`src/rtl/reg_file_2w2r_scoreboard.sv`:
```
// rtl/reg_file_2w2r_scoreboard.sv - two-write, two-read register file with bypass and load busy scoreboard
module reg_file_2w2r_scoreboard #(
    parameter int DATA_WIDTH = 32,
    parameter int ADDR_WIDTH = 5,
    parameter int ZERO_REG   = 1
) (
    input  logic                  clk,
    input  logic                  rst_n,
    input  logic [ADDR_WIDTH-1:0] rd_addr_1,
    input  logic [ADDR_WIDTH-1:0] rd_addr_2,
    output logic [DATA_WIDTH-1:0] rd_data_1,
    output logic [DATA_WIDTH-1:0] rd_data_2,
    output logic                  rd_busy_1,
    output logic                  rd_busy_2,
    input  logic                  wr_en_a,
    input  logic [ADDR_WIDTH-1:0] wr_addr_a,
    input  logic [DATA_WIDTH-1:0] wr_data_a,
    input  logic                  wr_en_b,
    input  logic [ADDR_WIDTH-1:0] wr_addr_b,
    input  logic [DATA_WIDTH-1:0] wr_data_b,
    input  logic                  busy_set,
    input  logic [ADDR_WIDTH-1:0] busy_addr
);

    localparam int  DEPTH     = 2 ** ADDR_WIDTH;
    localparam bit  HAS_ZERO  = (ZERO_REG != 0);

    logic [DATA_WIDTH-1:0] regs_q [DEPTH];
    logic [DEPTH-1:0]      busy_q;

    logic [DEPTH-1:0]      sel_a;
    logic [DEPTH-1:0]      sel_b;
    logic [DEPTH-1:0]      set_v;
    logic [DEPTH-1:0]      clr_v;

    // Port B write and port A write to the same address: B (load) wins.
    // The hardwired zero register simply never gets a select.
    function automatic logic [DATA_WIDTH-1:0] resolve_read(
        input logic [ADDR_WIDTH-1:0] addr,
        input logic                  live,
        input logic                  en_a,
        input logic [ADDR_WIDTH-1:0] addr_a,
        input logic [DATA_WIDTH-1:0] data_a,
        input logic                  en_b,
        input logic [ADDR_WIDTH-1:0] addr_b,
        input logic [DATA_WIDTH-1:0] data_b,
        input logic [DATA_WIDTH-1:0] stored
    );
        logic [DATA_WIDTH-1:0] result;
        result = stored;
        if (!live) begin
            result = '0;
        end else if (HAS_ZERO && addr == '0) begin
            result = '0;
        end else if (en_b && addr_b == addr) begin
            result = data_b;
        end else if (en_a && addr_a == addr) begin
            result = data_a;
        end
        return result;
    endfunction

    // A busy bit is hidden as soon as its clearing writeback is on port B,
    // so the consumer sees "not busy" in the same cycle as the bypassed data.
    function automatic logic resolve_busy(
        input logic                  addr_busy,
        input logic [ADDR_WIDTH-1:0] addr,
        input logic                  live,
        input logic                  en_b,
        input logic [ADDR_WIDTH-1:0] addr_b
    );
        logic result;
        result = live && addr_busy && !(en_b && addr_b == addr);
        if (HAS_ZERO && addr == '0) begin
            result = 1'b0;
        end
        return result;
    endfunction

    // Decode per-register write selects and scoreboard set/clear strobes.
    always_comb begin
        sel_a = '0;
        sel_b = '0;
        set_v = '0;
        clr_v = '0;
        for (int i = 0; i < DEPTH; i++) begin
            if (!(HAS_ZERO && i == 0)) begin
                sel_a[i] = wr_en_a  && (wr_addr_a == ADDR_WIDTH'(i));
                sel_b[i] = wr_en_b  && (wr_addr_b == ADDR_WIDTH'(i));
                set_v[i] = busy_set && (busy_addr == ADDR_WIDTH'(i));
                clr_v[i] = wr_en_b  && (wr_addr_b == ADDR_WIDTH'(i));
            end
        end
    end

    // Register storage and scoreboard; reset clears everything immediately.
    always_ff @(posedge clk or negedge rst_n) begin
        if (!rst_n) begin
            for (int i = 0; i < DEPTH; i++) begin
                regs_q[i] <= '0;
            end
            busy_q <= '0;
        end else begin
            for (int i = 0; i < DEPTH; i++) begin
                if (sel_b[i]) begin
                    regs_q[i] <= wr_data_b;
                end else if (sel_a[i]) begin
                    regs_q[i] <= wr_data_a;
                end
                // A new load issued in the same edge as the old one's
                // writeback keeps the register busy.
                if (set_v[i]) begin
                    busy_q[i] <= 1'b1;
                end else if (clr_v[i]) begin
                    busy_q[i] <= 1'b0;
                end
            end
        end
    end

    // Read port 1: zero register, then B bypass, A bypass, stored value.
    always_comb begin
        rd_data_1 = resolve_read(rd_addr_1, rst_n, wr_en_a, wr_addr_a, wr_data_a,
                                 wr_en_b, wr_addr_b, wr_data_b, regs_q[rd_addr_1]);
        rd_busy_1 = resolve_busy(busy_q[rd_addr_1], rd_addr_1, rst_n, wr_en_b, wr_addr_b);
    end

    // Read port 2: resolved independently of port 1.
    always_comb begin
        rd_data_2 = resolve_read(rd_addr_2, rst_n, wr_en_a, wr_addr_a, wr_data_a,
                                 wr_en_b, wr_addr_b, wr_data_b, regs_q[rd_addr_2]);
        rd_busy_2 = resolve_busy(busy_q[rd_addr_2], rd_addr_2, rst_n, wr_en_b, wr_addr_b);
    end

endmodule

```
`config.mk`:
```
export PLATFORM = asap7
export DESIGN_NAME = reg_file_2w2r_scoreboard
export DESIGN_NICKNAME = d
export VERILOG_FILES = /design/src/rtl/reg_file_2w2r_scoreboard.sv
export SDC_FILE = /design/constraint.sdc
export NUM_CORES = 2
export LEC_CHECK = 0
export BUFFER_PORTS_ARGS = -buffer_cell BUFx2_ASAP7_75t_R
export CAP_MARGIN = 20
export CORE_ASPECT_RATIO = 0.5
export CORE_UTILIZATION = 25
export CORNER = TC
export DETAILED_ROUTE_END_ITERATION = 10
export SLEW_MARGIN = 20
export SYNTH_ARGS = -nofsm -noshare
export SYNTH_HDL_FRONTEND = slang
export SYNTH_SLANG_ARGS = --single-unit
export TNS_END_PERCENT = 30
```
`constraint.sdc`:
```
# times in ps, capacitances in fF
create_clock -name clk -period 590 [get_ports clk]
set_input_delay 59 -clock clk [delete_from_list [all_inputs] [get_ports clk]]
set_output_delay 59 -clock clk [all_outputs]
set_load 2 [all_outputs]
```
==> results by stage <==
Final layout:
- 0 antenna diodes ended up in the layout.
- The area of all placed cells without fillers is 1215 um2.
- The layout net count is 9,672.
- The post-route netlist has 32.42% of its cells at a drive strength greater than 1.
- The area overhead of the layout relative to synthesis is 5.496%.

Routing:
- The number of antenna-violating nets in the routed design is 0.
- The first detailed-routing pass ran for 6 iterations.
- The per-cell via count in the routed design is 10.27.
- The detailed-route via count is 105,273.
- After detailed routing, the average wire length per cell comes to 4.696 um.
- Summed over all layers, the routed wires come to 48,140 um.
- The first routing iteration left 4,702 violations.
- For this run, design rule violations remaining after detail routing come to 0.

Worst setup path:
- Counting stages on the worst path, the most repeated cell is OA21x2.
- The cell type of the slowest stage on the worst timing path is BUFx6f.
- STA classifies the critical path startpoint as a primary input.
- STA classifies the critical path endpoint as an output port.
- The critical path's largest stage delay is 55 ps.
- For the worst setup path, the data required time is 531 ps.
- Along the worst path, the maximum fanout reaches 41.
- The signal on the critical path passes through BUFx8 -> BUFx10 -> BUFx6f -> NAND2x1 -> OA211x2 -> OA21x2 -> OR4x1 -> OA21x2 -> AO21x1 -> AO222x2 -> BUFx2.
- The flop-to-flop setup slack is 427 ps.
- The worst setup path is of the in2out kind.
- Data on the critical path arrives at its endpoint at 507 ps.

Clock tree:
- The post-cts sizing count is 0.
- TritonCTS built the clock tree.
- The clock-pin slew on the worst setup and hold paths is 17 ps.
- The tree is rooted in a BUFx24.
- The clock latency reported for the late side of the worst-skew pair is 114 ps.
- The number of buffers added by the clock tree synthesis step is 61.
- CTS saw 1,023 sinks.
- The clock tree synthesis step divided the H-tree into 2 levels.
- In this run the deepest clock path goes through 3 buffers.

Floorplanning:
- The die is 50.00 um tall.
- The area of the die is 4899 um2.
- Row generation in the floorplan step produced 177 rows.
- From left edge to right edge, the die measures 97.99 um.
- For this configuration, the core starts out at a cell density of 25.12%.
- The placeable core region is 4586 um2.
- Pin placement for this block handled 160 I/O pins.

Timing:
- Between clock sinks in the finished design, the worst skew comes to 0 ps.
- The maximum frequency from static timing analysis is 1.767 GHz.
- The post-route minimum period is 566.1 ps.
- In the final timing run, aggregate negative setup slack is 0 ps.
- The slew at the pin closest to its max-slew limit is 270.9 ps.
- Setup violations remaining at the end of the flow were counted as 0.
- Setup repair after global routing left no endpoint under its margin.
- The hold violation total from the final report was 0.
- The final count of pins violating max slew is 0.
- The worst hold slack is 14.77 ps.
- The worst slew slack as a fraction of its limit is 15.33%.
- Of the available clock period, the critical path in the final layout requires 95.94%.

Placed design:
- The count of input and output buffers is 159.
- The final RePlAce weighted congestion is 0.6324.
- The half-perimeter wire length after placement is 29,080 um.
- The instance area after placement is 1178 um2.

Synth:
- By area the synthesized netlist is led by DFFASRHQNx1 (34%), OA21x2 (10%), OA211x2 (10%).
- For this run, the number of Yosys warnings is 1.
- The top cell type by total area after synthesis is DFFASRHQNx1.
- In the post-synthesis netlist, the cell with the most instances is OA21x2.
- The synthesized design contains 1,023 register bits.
- In the synthesized netlist the dominant register cell turns out to be DFFASRHQNx1.
- Sequential cells were found to cover 33.67% of the synthesized design area.
- The fraction of synthesized cell area taken by the top area cell type is 33.67%.
- The netlist area before placement is 1152 um2.
- The share of flip-flops with an asynchronous set or reset is 100.0%.
- By count the netlist is led by OA21x2 (1,162), NAND2x1 (1,056), BUFx2 (1,028), DFFASRHQNx1 (1,023), OA211x2 (988).
- The cell count after synthesis is 9,098.
- The average instance in the mapped netlist occupies 0.1266 um2.
- The number of different library cells used by synthesis comes to 37.

Power and ir drop:
- VDD sags by at most 0.003691 V.
- Power spread over the standard cell area amounts to 6964 nW/um2.
- For this design the static power due to leakage is 826.7 nW.
- The total power of the final layout is 8.463 mW.

Status:
- The run finished with clean final reports.

Min path:
- In this run the worst hold path is classified as in2async.

Flow run:
- The max-capacitance violation count is 0.

GRT:
- The pin count of the biggest net entering global routing is 104.
- The via count of the first global-routing pass came to 84,747.
- Summed over all layers, the global routing overflow is 0.
- The wire length of the first global-routing pass is 63,590 um.
- Across every metal layer, demand over resource in global routing totals 11.16%.
cells in the final DEF, fill, tap and decap left out, types with 182 or more instances in the layout:
cell and instances:
BUFx2 182, AO221x1 753, NOR2x1 838, TIEHIx1 1023, OA21x2 1162, AO21x1 513
INVx1 781, DFFASRHQNx1 1023, BUFx3 257, NAND2x1 1056, OA211x2 988
sequential cells by signal (all words and copies together), names as in the netlist:
name / flops
regs_q: 992
busy_q: 31
power breakdown:
| part | switching, mW | internal, mW | leakage (nW) |
|---|---|---|---|
| clock | 0.844 | 1.19 | 52.4 |
| sequential | 0.571 | 2.70 | 190 |
| combinational | 1.36 | 1.81 | 584 |
timing repair:
item                                   in CTS  in global routing
setup buffers                               0                  0
endpoints found under the hold margin     176                  0
hold buffers                               22                  0
worst max-delay path: cells and delay by family:
kind            cells  cell delay, ps
simple gates        2              53
compound gates      5             167
buf+inv             4             147
path summary, 6_finish.rpt:
path | cells past startpoint | start | end
hold / removal | 3 | rst_n | regs_q[316]
setup reg to reg | 3 | regs_q[157] | regs_q[157]
setup / recovery | 11 | rd_addr_2[0] | rd_data_2[11]
hold reg to reg | 1 | busy_q[17] | busy_q[17]
max in group asynchronous | 6 | rst_n | regs_q[177]
min in group clk | 5 | busy_addr[4] | busy_q[15]
kinds of logic (layout without fill, tap and decap cells):
group	count (synthesis)	in the layout	synth area share, %
and+or+nand+nor	2484	2484	19.14
other	1	1023	0.003797
AOI/OAI and AO/OA	3626	3626	36.31
DFF	1023	1023	33.67
buffers and inverters	1948	1457	10.66
xor gates and xnor gates	16	16	0.2228
per-stage QoR:
step	setup slack [ps]	utilization (%)	instances
after global routing	22.40	26.50	10251
final	23.93	26.50	10251
after floorplan	213.6	-	10120
after global placement	49.46	25.68	10108
after detailed placement	50.52	25.70	10110
after CTS	49.02	26.46	10246
routing by layer:
layer	GRT usage, %	wire [um]
M7	0.4169	218
M6	0.2734	191
M5	4.212	3099
M4	5.396	9605
M3	21.76	21810
M2	23.10	13210
area by class of cell:
class | instances | area (um2)
clock buffer | 86 | 30.79
clock inverter | 28 | 2.683
fill | 20035 | 3371
inverter | 791 | 34.86
multi-input combinational | 6126 | 641.3
sequential | 1023 | 387.8
tap | 622 | 18.14
tie | 1023 | 44.75
timing repair buffer | 552 | 54.85
(Power assumes the default switching activity.)
